<file path="src/rtl/semaforo_pkg.sv">
// Shared types and constants for the semaforo intersection controller.
// Phase states, lamp encodings and a width helper for the phase timer.
package semaforo_pkg;

  typedef enum logic [2:0] {
    ST_ALL_RED_A   = 3'd0,
    ST_MAIN_GREEN  = 3'd1,
    ST_MAIN_YELLOW = 3'd2,
    ST_ALL_RED_B   = 3'd3,
    ST_SIDE_GREEN  = 3'd4,
    ST_SIDE_YELLOW = 3'd5,
    ST_MANUAL      = 3'd6
  } sem_state_t;

  typedef logic [2:0] lamp_t;

  localparam lamp_t LAMP_RED    = 3'b100;
  localparam lamp_t LAMP_YELLOW = 3'b010;
  localparam lamp_t LAMP_GREEN  = 3'b001;
  localparam lamp_t LAMP_OFF    = 3'b000;

  function automatic int unsigned max_of5(input int unsigned a, input int unsigned b,
                                          input int unsigned c, input int unsigned d,
                                          input int unsigned e);
    int unsigned m;
    m = a;
    if (b > m) m = b;
    if (c > m) m = c;
    if (d > m) m = d;
    if (e > m) m = e;
    return m;
  endfunction

endpackage

</file>
<file path="src/rtl/semaforo_phase_timer.sv">
// Loadable phase down-counter; saturates at zero so an open-ended phase
// (main green waiting for a request) can sit at zero without wrapping.
module semaforo_phase_timer #(
  parameter int unsigned      W       = 4,
  parameter logic [W-1:0]     RST_VAL = '0
) (
  input  logic         clk,
  input  logic         rst,
  input  logic         load,
  input  logic [W-1:0] load_val,
  output logic         zero
);

  logic [W-1:0] count;

  always_ff @(posedge clk or posedge rst) begin
    if (rst)                count <= RST_VAL;
    else if (load)          count <= load_val;
    else if (count != '0)   count <= count - W'(1);
  end

  assign zero = (count == '0);

endmodule

</file>
<file path="src/rtl/semaforo_intersection_ctrl.sv">
// Two-way intersection phase sequencer with manual flashing override.
// Pedestrian request/walk logic is built only when SEMAFORO_PED_WALK_EN is defined.
module semaforo_intersection_ctrl
  import semaforo_pkg::*;
#(
  parameter int unsigned MIN_GREEN  = 8,
  parameter int unsigned SIDE_GREEN = 6,
  parameter int unsigned YELLOW     = 3,
  parameter int unsigned ALL_RED    = 2,
  parameter int unsigned FLASH      = 4
) (
  input  logic  clk,
  input  logic  rst,
  input  logic  side_req,
  input  logic  ped_req,
  input  logic  manual_en,
  output lamp_t main_lamp,
  output lamp_t side_lamp,
  output logic  ped_walk,
  output logic  ped_ack
);

  localparam int unsigned CW = $clog2(max_of5(MIN_GREEN, SIDE_GREEN, YELLOW, ALL_RED, FLASH)) + 1;

  localparam logic [CW-1:0] LD_MIN_GREEN  = CW'(MIN_GREEN - 1);
  localparam logic [CW-1:0] LD_SIDE_GREEN = CW'(SIDE_GREEN - 1);
  localparam logic [CW-1:0] LD_YELLOW     = CW'(YELLOW - 1);
  localparam logic [CW-1:0] LD_ALL_RED    = CW'(ALL_RED - 1);
  localparam logic [CW-1:0] LD_FLASH      = CW'(FLASH - 1);

  sem_state_t    state, state_next;
  logic          flash_red, flash_red_next;
  logic          tmr_load, tmr_zero;
  logic [CW-1:0] tmr_val;
  logic          req_any;

  semaforo_phase_timer #(
    .W       (CW),
    .RST_VAL (LD_ALL_RED)
  ) u_timer (
    .clk      (clk),
    .rst      (rst),
    .load     (tmr_load),
    .load_val (tmr_val),
    .zero     (tmr_zero)
  );

  always_ff @(posedge clk or posedge rst) begin
    if (rst) begin
      state     <= ST_ALL_RED_A;
      flash_red <= 1'b0;
    end else begin
      state     <= state_next;
      flash_red <= flash_red_next;
    end
  end

  // Every exit loads the next phase's duration in the same cycle, so the
  // counter never needs to wrap.
  always_comb begin
    state_next     = state;
    tmr_load       = 1'b0;
    tmr_val        = LD_ALL_RED;
    flash_red_next = flash_red;
    if (manual_en) begin
      if (state != ST_MANUAL) begin
        state_next     = ST_MANUAL;
        tmr_load       = 1'b1;
        tmr_val        = LD_FLASH;
        flash_red_next = 1'b0;
      end else if (tmr_zero) begin
        tmr_load       = 1'b1;
        tmr_val        = LD_FLASH;
        flash_red_next = ~flash_red;
      end
    end else begin
      case (state)
        ST_ALL_RED_A: if (tmr_zero) begin
          state_next = ST_MAIN_GREEN;
          tmr_load   = 1'b1;
          tmr_val    = LD_MIN_GREEN;
        end
        ST_MAIN_GREEN: if (tmr_zero && req_any) begin
          state_next = ST_MAIN_YELLOW;
          tmr_load   = 1'b1;
          tmr_val    = LD_YELLOW;
        end
        ST_MAIN_YELLOW: if (tmr_zero) begin
          state_next = ST_ALL_RED_B;
          tmr_load   = 1'b1;
          tmr_val    = LD_ALL_RED;
        end
        ST_ALL_RED_B: if (tmr_zero) begin
          state_next = ST_SIDE_GREEN;
          tmr_load   = 1'b1;
          tmr_val    = LD_SIDE_GREEN;
        end
        ST_SIDE_GREEN: if (tmr_zero) begin
          state_next = ST_SIDE_YELLOW;
          tmr_load   = 1'b1;
          tmr_val    = LD_YELLOW;
        end
        ST_SIDE_YELLOW: if (tmr_zero) begin
          state_next = ST_ALL_RED_A;
          tmr_load   = 1'b1;
          tmr_val    = LD_ALL_RED;
        end
        ST_MANUAL: begin
          state_next = ST_ALL_RED_A;
          tmr_load   = 1'b1;
          tmr_val    = LD_ALL_RED;
        end
        default: begin
          state_next = ST_ALL_RED_A;
          tmr_load   = 1'b1;
          tmr_val    = LD_ALL_RED;
        end
      endcase
    end
  end

  always_comb begin
    main_lamp = LAMP_RED;
    side_lamp = LAMP_RED;
    case (state)
      ST_MAIN_GREEN:  main_lamp = LAMP_GREEN;
      ST_MAIN_YELLOW: main_lamp = LAMP_YELLOW;
      ST_SIDE_GREEN:  side_lamp = LAMP_GREEN;
      ST_SIDE_YELLOW: side_lamp = LAMP_YELLOW;
      ST_MANUAL: begin
        main_lamp = flash_red ? LAMP_RED : LAMP_YELLOW;
        side_lamp = flash_red ? LAMP_RED : LAMP_YELLOW;
      end
      default: begin
        main_lamp = LAMP_RED;
        side_lamp = LAMP_RED;
      end
    endcase
  end

`ifdef SEMAFORO_PED_WALK_EN
  logic ped_pending, ped_ack_q;
  logic sg_entry, pending_eff, ped_accept;

  // Entry to side green clears pending before a same-cycle request is
  // evaluated, so that request is accepted and earns one more side cycle.
  assign sg_entry    = (state_next == ST_SIDE_GREEN) && (state != ST_SIDE_GREEN);
  assign pending_eff = ped_pending && !sg_entry;
  assign ped_accept  = ped_req && !pending_eff && !manual_en && (state != ST_MANUAL);

  always_ff @(posedge clk or posedge rst) begin
    if (rst) begin
      ped_pending <= 1'b0;
      ped_ack_q   <= 1'b0;
    end else begin
      ped_ack_q <= ped_accept;
      if (manual_en || state == ST_MANUAL) ped_pending <= 1'b0;
      else                                 ped_pending <= pending_eff || ped_accept;
    end
  end

  assign req_any  = side_req || ped_pending;
  assign ped_walk = (state == ST_SIDE_GREEN);
  assign ped_ack  = ped_ack_q;
`else
  logic unused_ped_req;
  assign unused_ped_req = ped_req;
  assign req_any        = side_req;
  assign ped_walk       = 1'b0;
  assign ped_ack        = 1'b0;
`endif

endmodule
</file>
<file path="config.mk">
export PLATFORM = asap7
export DESIGN_NAME = semaforo_intersection_ctrl
export DESIGN_NICKNAME = d
export VERILOG_FILES = /design/src/rtl/semaforo_pkg.sv /design/src/rtl/semaforo_phase_timer.sv /design/src/rtl/semaforo_intersection_ctrl.sv
export SDC_FILE = /design/constraint.sdc
export NUM_CORES = 1
export LEC_CHECK = 0
export BUFFER_PORTS_ARGS = -buffer_cell BUFx2_ASAP7_75t_R
export CAP_MARGIN = 20
export CORE_MARGIN = 1.5
export CORE_UTILIZATION = 56
export CORNER = TC
export CTS_BUF_LIST = BUFx4_ASAP7_75t_R BUFx8_ASAP7_75t_R
export CTS_CLUSTER_DIAMETER = 40
export DETAILED_ROUTE_END_ITERATION = 16
export PLACE_DENSITY = 0.81
export SYNTH_ARGS = -nofsm -noshare
export SYNTH_HDL_FRONTEND = slang
export SYNTH_SLANG_ARGS = --single-unit
</file>
<file path="constraint.sdc">
# times in ps, capacitances in fF
create_clock -name clk -period 240 [get_ports clk]
set_input_delay 48 -clock clk [delete_from_list [all_inputs] [get_ports clk]]
set_output_delay 48 -clock clk [all_outputs]
set_load 5 [all_outputs]
</file>
Word-level counts from Yosys, hierarchy flattened:

Index checks and enable logic that the tools add are counted.

* add/subtract/negate cells: 1
* $mul: 0
* div/mod/pow operators: 0
* $lt $le $gt $ge: 0
* eq/ne operators: 14
* shift operators: 0
* mux-type cells: 29
* bitwise logic cells: 1
* reduce and logical (&&, ||, !) cells: 9

Operators with widths (count)
* $mux W3: 11
* $ne A3 B3 Y1 const B: 7
* $pmux W3 S3: 2
* $pmux W3 S6: 1
* $pmux W4 S4: 1
* $mux W4: 3
* $eq A3 B3 Y1 const B: 3
* $mux W2: 4
* $reduce_and A7 Y1: 1
* $eq A3 B2 Y1 const B: 2
* $mux W1: 6
* $reduce_or A5 Y1: 1
* $logic_not A4 Y1: 1
* $reduce_bool A2 Y1: 2
* $reduce_bool A4 Y1: 1
* $sub A4 B1 Y4 const B: 1
* $eq A3 B1 Y1 const B: 1
* $logic_not A3 Y1: 1
* $ne A2 B1 Y1 const B: 1
* $pmux W1 S2: 1
* $reduce_and A2 Y1: 1
* $logic_and A1 B1 Y1: 1
* $not A1 Y1: 1

* flip-flop bits (word level): 8
* bits in latches: 0
* memory bits (writable): 0
* ROM bits: 0
* input port bits: 5
* output and inout bits: 8
* logic and storage cells: 57
* memories: 0

Logic depth before layout (Yosys ltp):

Gate-level depths: netlist of the first run.

* word-level depth: 6
* depth in mapped cells: 5
* mapped depth without buffers: 4

Modules after synthesis:

A second synthesis of the first run with hierarchy kept.

* cells, all modules: 82
* area total of the unflattened synthesis: 9.477 um^2

Modules (own cells, without submodules)
* semaforo_intersection_ctrl: times used 1, cells each 59, area each 6.226 um^2
* semaforo_phase_timer: times used 1, cells each 23, area each 3.251 um^2

Worst setup path before layout of the first run:

Ideal clock, no wire load.

* path kind: register to output
* start: register state[1]
* end: output port main_lamp[2]
* data arrival time: 193.7 ps
* required time: 192.0 ps
* slack: -1.7 ps
* cell stages (with the launch flop): 4
* path buffers: 1
* path through: DFFASRHQNx1 BUFx2 AND3x1 NOR2x1

* word-level cells in the longest chain between the ends: 2
* elaborated cells between the ends (all ways): 4
* classes of those cells: eq/ne (3); mux (1)

Ends and longest elaborated chain
* from (decl): line semaforo_intersection_ctrl.sv:31 `sem_state_t state, state_next;`
* from (signal assigned): line semaforo_intersection_ctrl.sv:53 `state <= state_next;`
* $eq A3 B3 Y1, or another cell as far along: line semaforo_intersection_ctrl.sv:125 `case (state)`
* $pmux W3 S3 (*): line semaforo_intersection_ctrl.sv:125
* to (decl): line semaforo_intersection_ctrl.sv:17 `output lamp_t main_lamp,`

Mark *: on every way between the ends. The rest lies on a longest branch, timed or not.

Worst setup path after layout of the first run:

Ends and elaborated chain as after synthesis.

==> out/results.md, run 1 <==
| Item | Value |
|---|---|
| Sequential area share after synthesis | 0.309 |
| Share of the cycle needed by the critical path after routing | 1.13 |
| Max stage delay cell, worst path | DFFASRHQNx1 |
| Startpoint Class | flop |
| Global-route wire length before repair | 397 um |
| Fill cell instance count of the final layout | 86 |
| Async set-reset flop share out of synthesis | 1.00 |
| Via count of the routed design | 836 |
| Routed WL per cell | 1.67 um |
| Area post-placement | 11.9 um^2 |
| Largest net degree at the start of global routing | 11 |
| Die span in y | 7.19 um |
| Initial core utilization | 0.584 |
| Critical path fanouts, max | 4 |
| DR iter-0 viols | 47 |
| Max capacitance violation total | 0 |
| Number of standard-cell rows in the floorplan | 15 |
| Fraction of the mapped netlist area in adder cells | 0 |
| Top post-synthesis cells by area | DFFASRHQNx1, AO21x1, AND3x1, NAND2x1, AND4x1 |
| CTS Buf Count | 3 |
| Share of the synthesized area in the top cell type | 0.309 |
| Area share of and/or/nand/nor cells after synthesis | 0.277 |
| Share of the synthesized netlist area taken by xor and xnor gates | 0.0163 |
| List of cells traversed by the critical path | INVx1, AND2x2, OA21x2, NOR2x2, BUFx6f |
| Violated checks | setup timing |
| Post-layout net count | 118 |
| Area growth from synthesis to layout | 40.7% |
| Total power divided by cell area | 18,700 mW/mm^2 |
| FF-to-FF Start | state[0] |
| Setup crit end kind | output pin |
| Most common library cell in the layout ignoring fill and taps | BUFx3 |
| Clock tree from TritonCTS | done |
| Detail Route Antenna Nets | 0 |
| Via density per instance | 5.93 |
| Min-Delay Path Class | in -> async |
| Core Area | 16.8 um^2 |
| Post-layout min period | 271 ps |
| Total congestion overflow | 0 |
| Port Buffers | 9 |
| Worst IR Drop VDD | 5.24 mV |
| Number of I/O pins | 13 |
| Clock Skews | 0.966 ps |
| Final Setup Violations | 6 |
| Antenna cells | 0 |
| Cell accounting for the most synthesized area | DFFASRHQNx1 |
| Synth Warn # | 1 |
| Area taken by multi-input logic gates | 5.67 um^2 |
| Fraction of final layout cells sized beyond drive strength 1 | 0.450 |
| Horizontal die dimension | 7.19 um |
| Maximum cell stage delay along the critical path | 72 ps |
| Path type of the worst setup path | reg -> out |
| Number of H-tree branching levels | 1 |
| Total power after layout | 0.259 mW |
| Clock edge transition at the registers on the reported setup and hold paths | 12 ps |
| Leading cell types in the layout, fill and taps excluded | BUFx3, AO21x1, DFFASRHQNx1, TIEHIx1, BUFx6f |
| Total GRT Usage | 0.0630 |
| Leakage dissipation | 11.9 nW |
| Worst Max-Slew Pin Slew | 71.9 ps |
| Maximum clock rate | 3.68 GHz |
| Die footprint | 51.7 um^2 |
| Combinational family with the most area after synthesis | simple AND/OR/NAND/NOR gates |
| HPWL after detailed placement | 150 um |
| Fin util | 0.821 |
| First drt pass iteration count | 3 |
| Post-route cell area | 13.8 um^2 |
| Launching element of the worst setup path | state[1] |
| Total count of max-transition violations in the final report | 0 |
| Number of global-route vias before repair | 828 |
| Worst Path Required | 192 ps |
| Cell count after synthesis | 77 |
| Post-synth design cell area | 9.83 um^2 |
| Count of cell types in the netlist | 29 |
| Clk Latency, worst-skew pair | 45 ps |
| Area taken by flip-flops and latches | 3.03 um^2 |
| Arrival time of the worst setup path | 223 ps |
| Compound-Gate Fraction of Synth Area | 0.264 |
| Number of remaining DRC errors | 0 |
| Root buf cell | BUFx4 |
| Post-Syn Area per Cell | 0.128 um^2 |
| Yosys reg bits | 8 |
| Worst slew margin | 0.775 |
| Max clock buf depth | 2 |
| Most used DFF post-synth | DFFASRHQNx1 |
| Weighted congestion reported at the end of routability-driven placement | 0.494 |
| Endpoints failing hold | 0 |
| Total Wirelength | 236 um |
| Final worst-path setup slack | -31.4 ps |
| Unrepaired setup endpoints after global routing | true |
| CTS Sinks | 8 |
| Outcome | finished with violations |
worst max-delay path: cells and delay by family (launching register included):
family                 cells  cell delay (ps)
DFF                        1               72
buffers and inverters      2               39
and+or+nand+nor            2               36
AOI/OAI and AO/OA          1               28
where the power goes:
group | switching (mW) | leakage, nW | internal, mW
logic | 0.0795 | 10.3 | 0.0857
registers | 0.0115 | 1.33 | 0.0473
clock network | 0.0124 | 0.358 | 0.0223
total | 0.103 | 11.9 | 0.155
routing by layer:
layer | global-route usage | vias up | routed length (um) | part of all wire
M7 | 0 | - | 0 | 0
M6 | 0 | 0 | 0 | 0
M5 | 0.0325 | 0 | 10 | 0.042
M4 | 0.0131 | 9 | 22 | 0.093
M3 | 0.139 | 50 | 130 | 0.55
M2 | 0.119 | 446 | 72 | 0.31
M1 | - | 331 | - | -
state kept, by name (all words and copies together) (netlist names):
name,flops
state,3
flash_red,1
u_timer.count,4
repair_timing:
action,4_1_cts,5_1_grt
pin swaps,4,3
hold buffers,0,0
gates resized for setup,20,3
endpoints found under the setup margin,7,12
setup buffers,12,1
stage by stage:
stage          hold slack, ps  setup WS [ps]  TNS (ps)  std cells
6_report                 16.2          -31.4      -134        141
5_1_grt                  17.4          -37.2      -162        141
4_1_cts                  15.8          -30.8      -154        142
3_5_place_dp             65.0          -2.46     -2.46        127
3_3_place_gp             64.5          -1.04     -1.04        127
2_1_floorplan            44.2           2.81         0         85
synthesized netlist by cell type, types with 3 or more instances:
cell / number
NAND2x1: 5
BUFx2: 4
DFFASRHQNx1: 8
INVx1: 5
AND4x1: 4
AND2x2: 4
AO21x1: 11
OR3x1: 4
AND3x1: 5
NOR2x1: 3
cell type report:
type / count / area share
Tap cell: 30 / 0.0633
Inverter: 7 / 0.0327
Sequential cell: 8 / 0.219
Timing Repair Buffer: 30 / 0.220
Multi-Input combinational cell: 53 / 0.410
Tie cell: 10 / 0.0316
Clock buffer: 3 / 0.0222
final timing paths:
path                            cells after the start               end  slack [ps]
worst max register to register                      7         flash_red           4
worst min-delay path                                2          state[2]          16
min in group clk                                    3          state[0]          30
worst max-delay path                                5      main_lamp[2]         -31
worst min register to register                      2  u_timer.count[3]          77
max in group asynchronous                           2  u_timer.count[0]         184
cell families after synthesis:
| kind of cell | count (synthesis) |
|---|---|
| AOI/OAI and AO/OA | 23 |
| xor gates and xnor gates | 1 |
| buffers and inverters | 14 |
| DFF | 8 |
| other | 2 |
| and+or+nand+nor | 29 |
Power figures use the tool's default switching activity.
==> run 2, diff against run 1 <==
Settings changed: ABC_AREA set to 1, CORE_UTILIZATION 56 to 58, PLACE_DENSITY 0.81 to 0.82.
==> run 2 against run 1 <==
  * The flow still finishes with violations (setup timing)
  * Combinational power grew 150%
  * Area after synthesis grew 8.8%
  * Critical path type unchanged
  * Worst setup slack lost 8.9 ps
  * Sequential cell count is the same
==> out/results.md, run 2 <==
| Item | Value |
|---|---|
| Horizontal die dimension | 7.29 um |
| Unrepaired setup endpoints after global routing | true |
| Root buf cell | BUFx4 |
| CTS Hold Bufs | 0 |
| Post-layout net count | 138 |
| Total congestion overflow | 0 |
| Total power divided by cell area | 32,500 mW/mm^2 |
| Total count of max-transition violations in the final report | 0 |
| Synth top cells by count | NOR2x1, AOI21x1, NAND2x1, INVx1, DFFASRHQNx1 |
| Register containing the most flip-flops in the final layout | u_timer.count |
| Share of the cycle needed by the critical path after routing | 1.17 |
| Antenna cells | 0 |
| Area post-placement | 13.2 um^2 |
| Number of global-route vias before repair | 921 |
| Worst IR Drop VDD | 12.0 mV |
| Weighted congestion reported at the end of routability-driven placement | 0.479 |
| Fill cell instance count of the final layout | 51 |
| Outcome | finished with violations |
| Relative contribution of the clock network to total power | 0.071 |
| CTS Buf Count | 3 |
| Final worst-path setup slack | -40.3 ps |
| Post-synth design cell area | 10.7 um^2 |
| CTS Sinks | 8 |
| Worst slew margin | 0.758 |
| Number of standard-cell rows in the floorplan | 15 |
| Via density per instance | 6.20 |
| Min-Delay Path Class | in -> async |
| Global-route wire length before repair | 437 um |
| Die footprint | 53.2 um^2 |
| Switching share of total power | 0.459 |
| Arrival time of the worst setup path | 232 ps |
| Setup crit end kind | output pin |
| Number of remaining DRC errors | 0 |
| Sequential power share | 0.134 |
| Pint | 0.279 mW |
| Count of cell types in the netlist | 25 |
| Post-layout min period | 280 ps |
| Yosys reg bits | 8 |
| Reported net switching power | 0.237 mW |
| HPWL after detailed placement | 172 um |
| Worst Max-Slew Pin Slew | 77.4 ps |
| Total Wirelength | 314 um |
| Initial core utilization | 0.619 |
| Number of H-tree branching levels | 1 |
| Top post-synthesis cells by area | DFFASRHQNx1, AOI21x1, NOR2x1, NAND2x1, AO21x1 |
| Total GRT Usage | 0.0695 |
| Critical path fanouts, max | 3 |
| Largest net degree at the start of global routing | 9 |
| Maximum clock rate | 3.57 GHz |
| Final Setup Violations | 14 |
| Endpoints failing hold | 0 |
| Post-route cell area | 15.9 um^2 |
| Post-Syn Area per Cell | 0.120 um^2 |
| Leading cell types in the layout, fill and taps excluded | BUFx3, BUFx6f, NOR2x1, AOI21x1, NAND2x1 |
| Clock Skews | 1.98 ps |
| Routed WL per cell | 1.95 um |
| Clock tree from TritonCTS | done |
| DR iter-0 viols | 29 |
| Die span in y | 7.29 um |
| Violated checks | setup timing |
| Core Area | 17.3 um^2 |
| Path type of the worst setup path | reg -> out |
| Cell accounting for the most synthesized area | DFFASRHQNx1 |
| Clock edge transition at the registers on the reported setup and hold paths | 14 ps |
| Area growth from synthesis to layout | 49.0% |
| Fraction of final layout cells sized beyond drive strength 1 | 0.443 |
| Synth Warn # | 1 |
| Number of flip-flops under the largest register name | 4 |
| Most used DFF post-synth | DFFASRHQNx1 |
| Sequential area share after synthesis | 0.284 |
| Most common library cell in the layout ignoring fill and taps | BUFx3 |
| Area taken by multi-input logic gates | 6.78 um^2 |
| Area taken by flip-flops and latches | 3.03 um^2 |
| Cell count after synthesis | 89 |
| Clk Latency, worst-skew pair | 47 ps |
| Leading cell type by number of instances after synthesis | NOR2x1 |
| Worst Path Required | 192 ps |
| Placed cell count | 143 |
| Max clock buf depth | 2 |
| Share of the synthesized area in the top cell type | 0.284 |
| Startpoint Class | flop |
| Post-route insts no fill | 161 |
| Number of I/O pins | 13 |
| Max capacitance violation total | 0 |
| Leakage dissipation | 13.7 nW |
| First drt pass iteration count | 2 |
| Async set-reset flop share out of synthesis | 1.00 |
| Port Buffers | 9 |
| Register-to-register path setup slack | -24 ps |
| Via count of the routed design | 999 |
| Combinational cell fraction of total power | 0.795 |
| Detail Route Antenna Nets | 0 |
| Top Registers | u_timer.count: 4 flops, state: 3 flops, flash_red: 1 flops |
run 2: cell count changes in the layout (fill, tap and decap cells not counted), sizes merged, moves of 3 or more:
cell and change:
INV +5, NAND2 +6, AO21 -5, AOI21 +9, AND4 -4, OR3 -3
NOR2 +12, BUF +6
run 2: cell families after synthesis:
kind of cell / Yosys count / share of synthesized area
AOI/OAI and AO/OA: 22 / 0.222
xor gates and xnor gates: 2 / 0.0300
buffers and inverters: 17 / 0.113
DFF: 8 / 0.284
other: 2 / 0.00819
and+or+nand+nor: 38 / 0.342
run 2: per-stage QoR:
stage | hold WS, ps | TNS [ps] | power (mW) | utilization | setup slack [ps]
2_1_floorplan | 44.2 | -44.4 | 0.301 | - | -8.65
3_3_place_gp | 65.9 | -1.29 | 0.362 | 0.761 | -1.29
3_5_place_dp | 66.8 | -4.64 | 0.366 | 0.761 | -3.47
4_1_cts | 16.4 | -158 | 0.479 | 0.877 | -37.0
5_1_grt | 15.2 | -304 | 0.530 | 0.922 | -42.6
6_report | 16.1 | -259 | 0.517 | 0.922 | -40.3
run 2: power by group through the flow:
stage	sequential [mW]	combinational (mW)	clock, mW
finish	0.0693	0.411	0.0369
CTS	0.0691	0.374	0.0365
detailed placement	0.0724	0.294	0
floorplan	0.0747	0.227	0
global placement	0.0719	0.290	0
global route	0.0697	0.421	0.0394
run 2: worst max-delay path: stages, from the launching register on:
cell	delay, ps
DFFASRHQNx1	71
BUFx6f	29
NOR2x2	11
AND3x1	29
OA21x2	25
BUFx6f	19
run 2: layout make-up:
class,count,area share
clock buffer,3,0.0192
inverter,12,0.0394
multi-input combinational,62,0.426
sequential,8,0.190
tap,30,0.0549
tie,10,0.0275
timing repair buffer,36,0.243
run 2: path summary, 6_finish.rpt:
kind                             startpoint                to  cells after the start
setup / recovery                   state[1]      side_lamp[1]                      5
hold / removal                          rst          state[1]                      2
setup reg to reg                   state[1]  u_timer.count[0]                     10
hold reg to reg            u_timer.count[3]  u_timer.count[3]                      2
max in group asynchronous               rst  u_timer.count[0]                      2
min in group clk                   side_req  u_timer.count[1]                      4
run 2: per-layer routing:
metal  up-vias  global-route usage  wire, um  share of wire
M1         350                   -         -              -
M2         524               0.134        97           0.31
M3         109               0.160       166           0.53
M4          16              0.0138        38           0.12
M5           0              0.0264        12          0.038
M6           0                   0         0              0
M7           -                   0         0              0
run 2: timing repair:
item	4_1_cts	5_1_grt
resized for setup	23	7
endpoints found under the setup margin	6	12
pin swaps	7	8
gates cloned	0	0
hold endpoints to repair	0	0
setup buffers	10	5
